<file path="src/rtl/idwt_row_serializer.sv">
// Two-slot block buffer that turns 8x64-bit IDWT blocks into a valid/ready row stream.
// Optional raster word address output enabled by defining IDWT_SER_ADDR_OUT_EN.
module idwt_row_serializer #(
   parameter int NUM_BLOCKS      = 1024,
   parameter int BLOCKS_PER_LINE = 32,
   parameter int ADDR_W          = 13
) (
   input  logic              clk,
   input  logic              rst_n,
   input  logic              in_valid,
   input  logic [63:0]       inp1,
   input  logic [63:0]       inp2,
   input  logic [63:0]       inp3,
   input  logic [63:0]       inp4,
   input  logic [63:0]       inp5,
   input  logic [63:0]       inp6,
   input  logic [63:0]       inp7,
   input  logic [63:0]       inp8,
   input  logic              out_ready,
   output logic              out_valid,
   output logic [63:0]       out_data,
   output logic              out_last,
`ifdef IDWT_SER_ADDR_OUT_EN
   output logic [ADDR_W-1:0] out_addr,
`endif
   output logic              frame_done,
   output logic              overflow
);

   localparam int BLK_W = (NUM_BLOCKS > 1) ? $clog2(NUM_BLOCKS) : 1;

   if (NUM_BLOCKS < 1 || BLOCKS_PER_LINE < 1 || ADDR_W < 1) begin : g_param_check
      $error("idwt_row_serializer: parameters must be positive");
   end

   // Handshake: a row transfers on a cycle where out_valid && out_ready at the rising edge.
   logic [63:0]      slot_q [2][8];
   logic [63:0]      in_rows [8];
   logic             wr_ptr_q, wr_ptr_d;
   logic             rd_ptr_q, rd_ptr_d;
   logic [1:0]       count_q, count_d;
   logic [2:0]       row_cnt_q, row_cnt_d;
   logic [BLK_W-1:0] blk_cnt_q, blk_cnt_d;
   logic             frame_done_q, frame_done_d;
   logic             overflow_q, overflow_d;

   logic hs, last_hs, capture, drop, blk_wrap;

   always_comb begin
      in_rows[0] = inp1;
      in_rows[1] = inp2;
      in_rows[2] = inp3;
      in_rows[3] = inp4;
      in_rows[4] = inp5;
      in_rows[5] = inp6;
      in_rows[6] = inp7;
      in_rows[7] = inp8;
   end

   assign out_valid  = (count_q != 2'd0);
   assign out_data   = slot_q[rd_ptr_q][row_cnt_q];
   assign out_last   = out_valid && (row_cnt_q == 3'd7);
   assign frame_done = frame_done_q;
   assign overflow   = overflow_q;

   assign hs       = out_valid && out_ready;
   assign last_hs  = hs && (row_cnt_q == 3'd7);
   // A full buffer can still accept when the head block frees its slot this same edge.
   assign capture  = in_valid && (!count_q[1] || last_hs);
   assign drop     = in_valid && count_q[1] && !last_hs;
   assign blk_wrap = (blk_cnt_q == BLK_W'(NUM_BLOCKS - 1));

   always_comb begin
      count_d = count_q;
      if (capture && !last_hs) begin
         count_d = count_q + 2'd1;
      end else if (!capture && last_hs) begin
         count_d = count_q - 2'd1;
      end
      wr_ptr_d     = wr_ptr_q ^ capture;
      rd_ptr_d     = rd_ptr_q ^ last_hs;
      row_cnt_d    = hs ? row_cnt_q + 3'd1 : row_cnt_q;
      blk_cnt_d    = blk_cnt_q;
      if (last_hs) begin
         blk_cnt_d = blk_wrap ? '0 : blk_cnt_q + BLK_W'(1);
      end
      frame_done_d = last_hs && blk_wrap;
      overflow_d   = overflow_q || drop;
   end

   always_ff @(posedge clk) begin
      if (!rst_n) begin
         wr_ptr_q     <= 1'b0;
         rd_ptr_q     <= 1'b0;
         count_q      <= 2'd0;
         row_cnt_q    <= 3'd0;
         blk_cnt_q    <= '0;
         frame_done_q <= 1'b0;
         overflow_q   <= 1'b0;
      end else begin
         wr_ptr_q     <= wr_ptr_d;
         rd_ptr_q     <= rd_ptr_d;
         count_q      <= count_d;
         row_cnt_q    <= row_cnt_d;
         blk_cnt_q    <= blk_cnt_d;
         frame_done_q <= frame_done_d;
         overflow_q   <= overflow_d;
      end
   end

   always_ff @(posedge clk) begin
      if (capture) begin
         for (int i = 0; i < 8; i++) begin
            slot_q[wr_ptr_q][i] <= in_rows[i];
         end
      end
   end

`ifdef IDWT_SER_ADDR_OUT_EN
   // Block column/row tracked incrementally so no divider is needed.
   logic [BLK_W-1:0]  bx_q, bx_d;
   logic [BLK_W-1:0]  by_q, by_d;
   logic [ADDR_W-1:0] addr_w;

   always_comb begin
      bx_d = bx_q;
      by_d = by_q;
      if (last_hs) begin
         if (blk_wrap) begin
            bx_d = '0;
            by_d = '0;
         end else if (bx_q == BLK_W'(BLOCKS_PER_LINE - 1)) begin
            bx_d = '0;
            by_d = by_q + BLK_W'(1);
         end else begin
            bx_d = bx_q + BLK_W'(1);
         end
      end
   end

   always_ff @(posedge clk) begin
      if (!rst_n) begin
         bx_q <= '0;
         by_q <= '0;
      end else begin
         bx_q <= bx_d;
         by_q <= by_d;
      end
   end

   assign addr_w   = ((ADDR_W'(by_q) * ADDR_W'(8) + ADDR_W'(row_cnt_q))
                      * ADDR_W'(BLOCKS_PER_LINE)) + ADDR_W'(bx_q);
   assign out_addr = addr_w;
`endif

endmodule

</file>
<file path="config.mk">
export PLATFORM = ihp-sg13g2
export DESIGN_NAME = idwt_row_serializer
export DESIGN_NICKNAME = d
export VERILOG_FILES = /design/src/rtl/idwt_row_serializer.sv
export SDC_FILE = /design/constraint.sdc
export NUM_CORES = 1
export LEC_CHECK = 0
export BUFFER_PORTS_ARGS = -buffer_cell sg13g2_buf_2
export CORE_UTILIZATION = 25
export DETAILED_ROUTE_END_ITERATION = 10
export PLACE_DENSITY_LB_ADDON = 0.3
export RECOVER_POWER = 100
export SYNTH_ARGS = -nofsm -noshare
export SYNTH_HDL_FRONTEND = slang
export SYNTH_SLANG_ARGS = --single-unit
</file>
<file path="constraint.sdc">
create_clock -name clk -period 2.6 [get_ports clk]
set_clock_uncertainty 0.05 [all_clocks]
set_input_delay 0.13 -clock clk [delete_from_list [all_inputs] [get_ports clk]]
set_output_delay 0.13 -clock clk [all_outputs]
set_load 0.02 [all_outputs]
</file>
## Word level (Yosys, flattened, before mapping)

Memories as Yosys holds them, arrays and structs flattened. A register that Yosys moved wholly into a read port is not among the register bits.
Cells that the tools add are included.

- Register bits after elaboration: 19
- RAM bits: 1024
- Input bits: 516
- Output and inout port bits: 68
- Word-level logic and storage cells: 43
- Memories: 1

Memory list:

| memory | depth | bits a word | rd ports | clocked after Yosys merged registers in | write ports | RTL line | RTL |
|---|---|---|---|---|---|---|---|
| slot_q | 2 | 512 | 1 | 1 | 1 | 37 | `logic [63:0] slot_q [2][8];` |

- Add/subtract/negate cells: 4
- $lt $le $gt $ge: 1
- Equal/unequal tests: 2
- Multiplexer cells: 9
- Bitwise gates (word level): 3
- Reductions and logical operators: 16

Operators by type and width:

| kind | count |
|---|---|
| $bmux 64 s3 | 1 |
| $mux 64 | 2 |
| $add 10x1->10 const B | 1 |
| $eq 10x10->1 const B | 1 |
| $mux 10 | 1 |
| $logic_and 1x1->1 | 9 |
| $ge 4x4->1 const B | 1 |
| $mux 2 | 2 |
| $not 3->4 | 1 |
| $reduce_bool 2->1 | 2 |
| $add 3x1->3 const B | 1 |
| $eq 3x3->1 const B | 1 |
| $logic_not 1->1 | 3 |
| $mux 1 | 3 |
| $add 2x1->2 const B | 1 |
| $logic_or 1x1->1 | 2 |
| $sub 2x1->2 const B | 1 |
| $xor 1x1->1 | 2 |

## Longest topological paths before layout

Gate-level depths: netlist (run 1).

- Depth after elaboration: 9
- Depth in mapped cells: 9
- Gate-level depth less buffers: 4

## Worst setup path before layout (run 1)

No wires, ideal clock.

- Path kind: register to output
- Start: register (tool-made name)
- End: output port out_data[60]
- Data arrival time: 1.131 ns
- Data required time: 2.420 ns
- Slack: 1.289 ns
- Cell stages (with the launch flop): 9
- Cell sequence: dfrbpq_1 -> buf_2 -> buf_8 -> buf_4 -> buf_2 -> mux2_1 -> a221oi_1 -> or2_1 -> a221oi_1

RTL lines:

| element | RTL line | RTL |
|---|---|---|
| to (decl) | 21 | `output logic [63:0] out_data,` |

==> flow_summary.ini, run 1 <==
[timing]
worst_pin_slew_ns = 0.458
slew_headroom_pct = 81.8
fmax_ghz = 0.450
finalSetupTns_ns = 0
fin_crit_ns = 2.22
rsz0062_at_grt = yes
postLayoutSetupSlackWorst_ns = 0.378
drv_slew = 0
setup_violations = 0
hold_viol_final = 0
timing.final.crit_share_pct = 85.5
drv_fanout = 2

[final_layout]
instances_no_fill = 5915
area_growth_pct = 35.5
drive_gt1_share_pct = 15.4
nFillCells = 22000
regArea_um2 = 51200
multi_input_area_um2 = 32800
layout_commonest_cell = mux2_1
nets = 6425
layout_common_cells = mux2_1 (1284), tiehi (1044), dfrbpq_1 (1040)
final_core_util_pct = 34.0

[global_routing]
gr-total-overflow = 0
antenna_found_initial = 10
track_usage_pct = 6.57
grt_pass1_wl_mm = 300
grt_max_degree = 17
grt_pass1_vias = 36200

[placed_design]
place_hpwl_mm = 163
globalplace.congestion = 0.552
place_ws_ns = 0.429
port_buffers = 583
dpl.cell_count = 4961

[floorplan]
fp.coreArea_um2 = 358000
taps = 0
start_util_pct = 25.1
io_pins = 584
dieArea_um2 = 403000
row_count = 158
die_height_um = 635
die_w_um = 635

[critical_path]
cp_top_family = buffers and inverters
cpPeakStageDelay_ns = 0.28
critical_path_class = flop to output pin
worstPathMaxFanout = 8
cp_slowest_cell = a221oi_1
cp_cell_sequence = buf_16 > buf_1 > buf_1 > mux2_1 > a221oi_1 > or2_1 > a221oi_1 > buf_2
endpoint_kind = output pin
start_kind = flop
r2r_slack_ns = 0.73
crit_buf_inv = 4
crit_required_ns = 2.42
arrival_ns = 2.04

[logic_synthesis]
ys_warn_count = 1
syn_area_um2 = 89900
synth_flop_cell = dfrbpq_1
yosysUniqueCellTypes = 32
synth_cells = 3173
synth_area_per_cell_um2 = 28.3
synth.yosys.seq_area_share_pct = 56.9
ys_ff_latch = 1044

[route]
dr.pass1.iters = 5
drc = 0
route.detailed.wl_per_inst_um = 36.1
postRouteAntennaNets = 0
drtIter0Drc = 1233
vias_per_cell = 5.49
vias = 32400
drt-total-wl_mm = 213

[pwr]
finalPower_mw = 52.5
p_per_area_nw_per_um2 = 431
p_leak_nw = 15800
vdd_ir_drop_max_mv = 6.81

[outcome]
violations = fanout limit
status = finished with violations

[cts]
root_buffer = buf_16
path_clk_slew_ns = 0.03
cts_made_buffers = 180
insertion_delay_ns = 0.45
clock-sinks = 1044
clockBufferDepth = 4
htreeDepth = 5
cts_tree = built

[worst_hold_path]
hold_path.class = input pin to flop

[job]
max_cap_violations = 0
[per-layer routing]
metal / vias to the layer above / wire (µm) / track usage, %
Metal4: 14 / 1450 / 0
Metal5: - / 103 / 0
Metal2: 15000 / 115000 / 15.5
Metal1: 17300 / - / -
Metal3: 191 / 97100 / 11.1
[report_power, final]
part           internal, mW  switching [mW]  total, mW
logic                  4.67            2.60       7.27
clock network          10.3            5.25       15.5
registers              28.1            1.62       29.7
total                  43.0            9.46       52.5
[state kept, by name (all words and copies together) (netlist names), named ones only]
signal / count
count_q: 2
frame_done: 1
blk_cnt_q: 10
overflow: 1
row_cnt_q: 3
wr_ptr_q: 1
rd_ptr_q: 1
slot_q: 1024
[tightest hold or removal path, cell delays in order]
cell,delay [ns]
dlygate4sd3_1,0.35
buf_2,0.07
mux2_1,0.08
[Yosys cell counts, types with 6 or more instances]
| master | n | share of area (%) |
|---|---|---|
| mux2_1 | 1284 | 26 |
| dfrbpq_1 | 1044 | 57 |
| a221oi_1 | 192 | 3.1 |
| mux4_1 | 128 | 5.4 |
| inv_1 | 75 | 0.45 |
| nor2b_1 | 67 | 0.68 |
| or2_1 | 65 | 0.66 |
| buf_16 | 63 | 3.2 |
| buf_8 | 58 | 1.5 |
| buf_2 | 56 | 0.57 |
| buf_1 | 43 | 0.35 |
| buf_4 | 29 | 0.47 |
| nor2_1 | 15 | 0.12 |
| a21oi_1 | 6 | 0.061 |
| and2_1 | 6 | 0.061 |
| nand3_1 | 6 | 0.061 |
| o21ai_1 | 6 | 0.061 |
| xnor2_1 | 6 | 0.097 |
[worst paths after layout]
kind,start,end,depth (start not counted)
setup / recovery,flop,out_data[51],8
hold / removal,inp6[16],slot_q[0][144]$_DFFE_PP_,3
setup reg to reg,row_cnt_q[2]$_SDFFE_PN0P_,slot_q[0][479]$_DFFE_PP_,8
hold reg to reg,blk_cnt_q[9]$_SDFFE_PN0P_,frame_done$_SDFF_PN0_,1
[area by class of cell]
| type | instances | area share (%) |
|---|---|---|
| Clock inverter | 3 | 0.0149 |
| Antenna cell | 2 | 0.00894 |
| Sequential cell | 1044 | 42.0 |
| Inverter | 75 | 0.340 |
| Timing Repair Buffer | 1760 | 17.6 |
| Tie cell | 1044 | 6.22 |
| Clock buffer | 183 | 6.82 |
| Multi-Input combinational cell | 1804 | 27.0 |
[what timing repair did]
action | in CTS | in global routing
pin swaps | 4 | 15
hold endpoints to repair | 1043 | 345
endpoints found under the setup margin | 58 | 64
resized for setup | 13 | 47
setup buffers | 1 | 5
hold buffers | 579 | 181
[stage by stage]
stage | hold slack [ns] | instance area (µm²)
5_1_grt | 0.000663 | 122000
3_3_place_gp | 0.226 | 101000
2_1_floorplan | 0.198 | 97400
4_1_cts | 0.000373 | 119000
6_report | 0.209 | 122000
3_5_place_dp | 0.234 | 101000
[logic make-up (layout without fill, tap and decap cells)]
logic type             count (synthesis)  count (layout)  synth area share [%]
AO/OA/AOI/OAI                        207             207                  3.27
buffers and inverters                324            2021                  6.54
flip-flops                          1044            1044                  56.9
multiplexers                        1412            1412                  31.3
AND/OR/NAND/NOR                      177             177                  1.80
XOR/XNOR                               8               8                 0.129
other                                  1            1046               0.00808
(Power assumes the default switching activity.)
==> run 2, diff against run 1 <==
--- a/config.mk
+++ b/config.mk
@@ -6,7 +6,8 @@
 export NUM_CORES = 1
 export LEC_CHECK = 0
 export BUFFER_PORTS_ARGS = -buffer_cell sg13g2_buf_2
-export CORE_UTILIZATION = 25
+export CORE_ASPECT_RATIO = 2
+export CORE_UTILIZATION = 60
 export DETAILED_ROUTE_END_ITERATION = 10
 export PLACE_DENSITY_LB_ADDON = 0.3
 export RECOVER_POWER = 100
==> run 2 against run 1 <==
Against the previous run: the flow still finishes with violations (fanout limit); clock-buffer cell count unchanged; die area down 55%; final cell count shrank 4.6%; first-iteration DRC count up 100%; critical path depth unchanged; non-clock buffer count down 267; largest power group unchanged.
==> flow_summary.ini, run 2 (synthesized netlist as in run 1, its figures left out) <==
[pwr]
p_per_area_nw_per_um2 = 451
p_leak_nw = 3150
vdd_ir_drop_max_mv = 13.3

[worst_hold_path]
hold-path-endpoint = slot_q[0][392]$_DFFE_PP_
worstHoldStart = inp2[8]
hold_depth = 3
hold_path.class = input pin to flop

[cts]
path_clk_slew_ns = 0.03
cts_tree = built
htreeDepth = 5
clockBufferDepth = 4
insertion_delay_ns = 0.41
cts_setup_buffers = 0
clock-sinks = 1044
cts_made_buffers = 180
root_buffer = buf_16

[route]
drt-total-wl_mm = 216
wl_metal2_mm = 119
dr.pass1.iters = 5
wl_metal4_mm = 12.0
dr_wl_metal3_mm = 85.2
drc = 0
route.detailed.wl_per_inst_um = 38.3
drtIter0Drc = 2482
vias_per_cell = 6.24
postRouteAntennaNets = 0
vias = 35200

[critical_path]
start_kind = flop
critical_path_class = flop to output pin
r2r_slack_ns = 0.23
worstPathMaxFanout = 8
crit_required_ns = 2.42
rr_endpoint = slot_q[0][90]$_DFFE_PP_
endpoint_kind = output pin
r2r_start = row_cnt_q[2]$_SDFFE_PN0P_
arrival_ns = 2.22
rr_worst_depth = 8

[global_routing]
track_usage_pct = 15.2
grt_max_degree = 17
antenna_found_initial = 1
grt_pass1_wl_mm = 311
grt_pass1_vias = 37000
gr-total-overflow = 0

[floorplan]
dieArea_um2 = 180000
io_pins = 584
row_count = 144
die_height_um = 582
start_util_pct = 60.5
die_w_um = 309
fp.coreArea_um2 = 149000
taps = 0

[timing]
fmax_ghz = 0.417
rsz0062_at_grt = no
fin_crit_ns = 2.40
slew_headroom_pct = 78.6
drv_slew = 0
hold_ws_ns = 0.233
drv_fanout = 1
worst_pin_slew_ns = 0.536
hold_viol_final = 0
timing.final.crit_share_pct = 92.3
finalSetupTns_ns = 0
setup_violations = 0

[placed_design]
globalplace.congestion = 0.584
dpl.cell_count = 4945
placed_area_um2 = 101000
port_buffers = 583
place_hpwl_mm = 148

[final_layout]
drive_gt1_share_pct = 13.8
area_growth_pct = 30.2
regMostFlops = slot_q
nFillCells = 4782
largest_reg_flops = 1024
final_core_util_pct = 78.7
layout_commonest_cell = mux2_1
final_cell_area_um2 = 117000
nets = 6158
reg_top3 = slot_q x1024, blk_cnt_q x10, row_cnt_q x3
instances_no_fill = 5645
layout_common_cells = mux2_1 (1284), tiehi (1044), dfrbpq_1 (1043)

[outcome]
status = finished with violations
violations = fanout limit

[job]
max_cap_violations = 0
-- run 2: changes by cell type in the layout (fill, tap and decap cells not counted), moves of 2 or more --
cell	before	now
buf_1	284	387
inv_1	76	74
dlygate4sd3_1	760	515
buf_8	20	9
dfrbpq_2	4	1
buf_16	185	183
buf_4	19	3
buf_2	675	579
dfrbpq_1	1040	1043
-- run 2: area by class of cell --
cell class | count | area, µm² | share of cell area [%]
Sequential cell | 1044 | 51100 | 43.7
Clock inverter | 1 | 10.9 | 0.00930
Timing Repair Buffer | 1493 | 16700 | 14.3
Antenna cell | 1 | 5.44 | 0.00465
Tie cell | 1044 | 7580 | 6.48
Multi-Input combinational cell | 1804 | 32800 | 28.1
Inverter | 75 | 410 | 0.350
Clock buffer | 183 | 8300 | 7.09
-- run 2: routing by layer --
metal / vias to the layer above / GRT usage (%) / share of wire [%]
Metal5: - / 0 / 0.025
Metal2: 17100 / 40.4 / 55
Metal3: 1416 / 21.3 / 39
Metal1: 16700 / - / -
Metal4: 10 / 1.09 / 5.6
-- run 2: worst max-delay path: stages (launching register included) --
cell	delay, ns
dfrbpq_1	0.23
nor2b_1	0.14
buf_2	0.17
buf_1	0.24
buf_1	0.25
a221oi_1	0.24
or2_1	0.17
a221oi_1	0.20
buf_2	0.17
-- run 2: timing repair --
action | CTS | global route
setup endpoints to repair | 3 | 12
gates resized for setup | 1 | 11
endpoints found under the hold margin | 1036 | 0
hold buffers | 515 | 0
-- run 2: stage by stage --
stage          setup WS (ns)  power (mW)
2_1_floorplan           1.29        34.6
3_3_place_gp           0.471        36.2
3_5_place_dp           0.339        36.5
4_1_cts               0.0657        52.2
5_1_grt              0.00382        54.0
6_report               0.200        52.7
-- run 2: how the worst max path moves through the flow --
stage	start	endpoint	cells after the start
detailed placement	row_cnt_q[2]$_SDFFE_PN0P_	slot_q[1][208]$_DFFE_PP_	8
global placement	row_cnt_q[2]$_SDFFE_PN0P_	slot_q[1][376]$_DFFE_PP_	7
CTS	flop	out_data[34]	8
floorplan	flop	out_data[60]	8
global route	row_cnt_q[1]$_SDFFE_PN0P_	out_data[21]	8
finish	row_cnt_q[1]$_SDFFE_PN0P_	out_data[20]	8
-- run 2: where the power goes --
group	switching (mW)	total, mW	internal [mW]
sequential	2.04	30.1	28.1
combinational	2.86	7.25	4.39
clock	5.14	15.4	10.2
==> run 3, diff against run 2 <==
==> constraint.sdc (replaced) <==
create_clock -name clk -period 2.6 [get_ports clk]
set_clock_uncertainty 0.05 [all_clocks]
set_input_delay 0.13 -clock clk [delete_from_list [all_inputs] [get_ports clk]]
set_output_delay 0.13 -clock clk [all_outputs]
set_load 0.05 [all_outputs]
==> run 3 against run 2 <==
Against the previous run: the flow still finishes with violations (fanout limit); non-clock buffer count is 12 lower; register-to-register slack better by 0.20 ns; critical path type unchanged; critical endpoint is now out_data[43]; utilization is 0.15 points higher; sequential power hardly changed; largest power group unchanged.
==> flow_summary.ini, run 3 (synthesized netlist as in run 1, its figures left out) <==
[timing]
drv_fanout = 1
timing.final.crit_share_pct = 92.3
finalSetupTns_ns = 0
slew_headroom_pct = 82.0
drv_slew = 0
fmax_ghz = 0.416
rsz0062_at_grt = yes
fin_crit_ns = 2.40
worst_pin_slew_ns = 0.451
hold_viol_final = 0
setup_violations = 0

[cts]
root_buffer = buf_16
clockBufferDepth = 4
path_clk_slew_ns = 0.03
htreeDepth = 5
insertion_delay_ns = 0.40
clock-sinks = 1044
cts_tree = built
cts_made_buffers = 180

[final_layout]
reg_top3 = slot_q x1024, blk_cnt_q x10, row_cnt_q x3
area_growth_pct = 30.5
instances_no_fill = 5632
drive_gt1_share_pct = 15.3
regMostFlops = slot_q
multi_input_area_um2 = 32800
layout_commonest_cell = mux2_1
largest_reg_flops = 1024
regArea_um2 = 51100
layout_common_cells = mux2_1 (1284), tiehi (1044), dfrbpq_1 (1043)
nets = 6146
diodes = 0
nFillCells = 4646

[route]
wl_metal4_mm = 11.0
postRouteAntennaNets = 0
dr_wl_metal3_mm = 84.8
route.detailed.wl_per_inst_um = 37.5
drtIter0Drc = 2356
vias = 34700
drc = 0
vias_per_cell = 6.17
wl_metal2_mm = 115
drt-total-wl_mm = 211
dr.pass1.iters = 5

[pwr]
p_leak_nw = 3170
vdd_ir_drop_max_mv = 9.45
p_per_area_nw_per_um2 = 452

[placed_design]
place_hpwl_mm = 146
dpl.cell_count = 4931
port_buffers = 583
globalplace.congestion = 0.585

[critical_path]
start_kind = flop
arrival_ns = 2.22
critical_path_class = flop to output pin
cpPeakStageDelay_ns = 0.26
crit_required_ns = 2.42
cp_slowest_cell = a221oi_1
cp_cell_sequence = nor2b_1 > buf_2 > buf_1 > buf_1 > a221oi_1 > or2_1 > a221oi_1 > buf_2
endpoint_kind = output pin
rr_worst_depth = 9
worstPathMaxFanout = 8

[global_routing]
grt_pass1_vias = 36700
grt_pass1_wl_mm = 306
track_usage_pct = 14.9
grt_max_degree = 17
antenna_found_initial = 1
gr-total-overflow = 0

[floorplan]
row_count = 144
start_util_pct = 60.5
dieArea_um2 = 180000
io_pins = 584
die_w_um = 309
fp.coreArea_um2 = 149000
taps = 0
die_height_um = 582

[job]
max_cap_violations = 0

[outcome]
violations = fanout limit
status = finished with violations

[worst_hold_path]
hold_path.class = flop to flop
hold_depth = 1
run 3: cell types whose count changed in the layout (fill, tap and decap cells not counted), sizes merged:
| cell | previous run | this run |
|---|---|---|
| buf | 1161 | 1149 |
| antennanp | 1 | 0 |
run 3: final cells by class:
type                            count  share of cell area, %
Clock buffer                      183                   7.08
Timing Repair Buffer             1481                   14.5
Inverter                           75                  0.348
Sequential cell                  1044                   43.6
Tie cell                         1044                   6.46
Clock inverter                      1                0.00929
Multi-Input combinational cell   1804                   28.0
run 3: final timing paths:
kind | startpoint | endpoint | slack (ns)
setup / recovery | row_cnt_q[1]$_SDFFE_PN0P_ | out_data[43] | 0.20
hold / removal | blk_cnt_q[9]$_SDFFE_PN0P_ | frame_done$_SDFF_PN0_ | 0.23
setup reg to reg | row_cnt_q[1]$_SDFFE_PN0P_ | slot_q[0][9]$_DFFE_PP_ | 0.43
hold reg to reg | blk_cnt_q[9]$_SDFFE_PN0P_ | frame_done$_SDFF_PN0_ | 0.23
run 3: per-layer routing:
metal	vias to the layer above	part of all wire, %	global-route usage [%]
Metal1	16700	-	-
Metal2	16700	55	38.9
Metal3	1285	40	21.3
Metal4	18	5.2	1.12
Metal5	-	0.074	0
run 3: critical path: cells and delay by family, from the launching register on:
| family | cells | cell delay [ns] |
|---|---|---|
| flops | 1 | 0.25 |
| buf+inv | 4 | 0.80 |
| compound gates | 2 | 0.45 |
| simple gates | 2 | 0.31 |
run 3: per-stage QoR:
step / power [mW] / hold WS, ns / setup WS [ns] / util, % / instance area, µm²
floorplan: 34.9 / 0.198 / 1.02 / - / 97400
global placement: 36.4 / 0.219 / 0.513 / 67.6 / 100000
detailed placement: 36.7 / 0.227 / 0.457 / 67.6 / 100000
CTS: 52.4 / 0.131 / 0.0606 / 78.8 / 117000
global route: 54.4 / 0.143 / 0.00923 / 78.9 / 117000
finish: 53.0 / 0.229 / 0.199 / 78.9 / 117000
run 3: report_power, final:
group	internal (mW)	switching, mW
combinational	4.46	3.20
clock	10.2	5.10
sequential	28.1	1.94
total	42.8	10.2
run 3: timing repair:
item,CTS,global route
setup buffers,0,2
resized for setup,3,17
endpoints found under the setup margin,3,21
endpoints found under the hold margin,1036,0
hold buffers,515,0
pin swaps,0,6
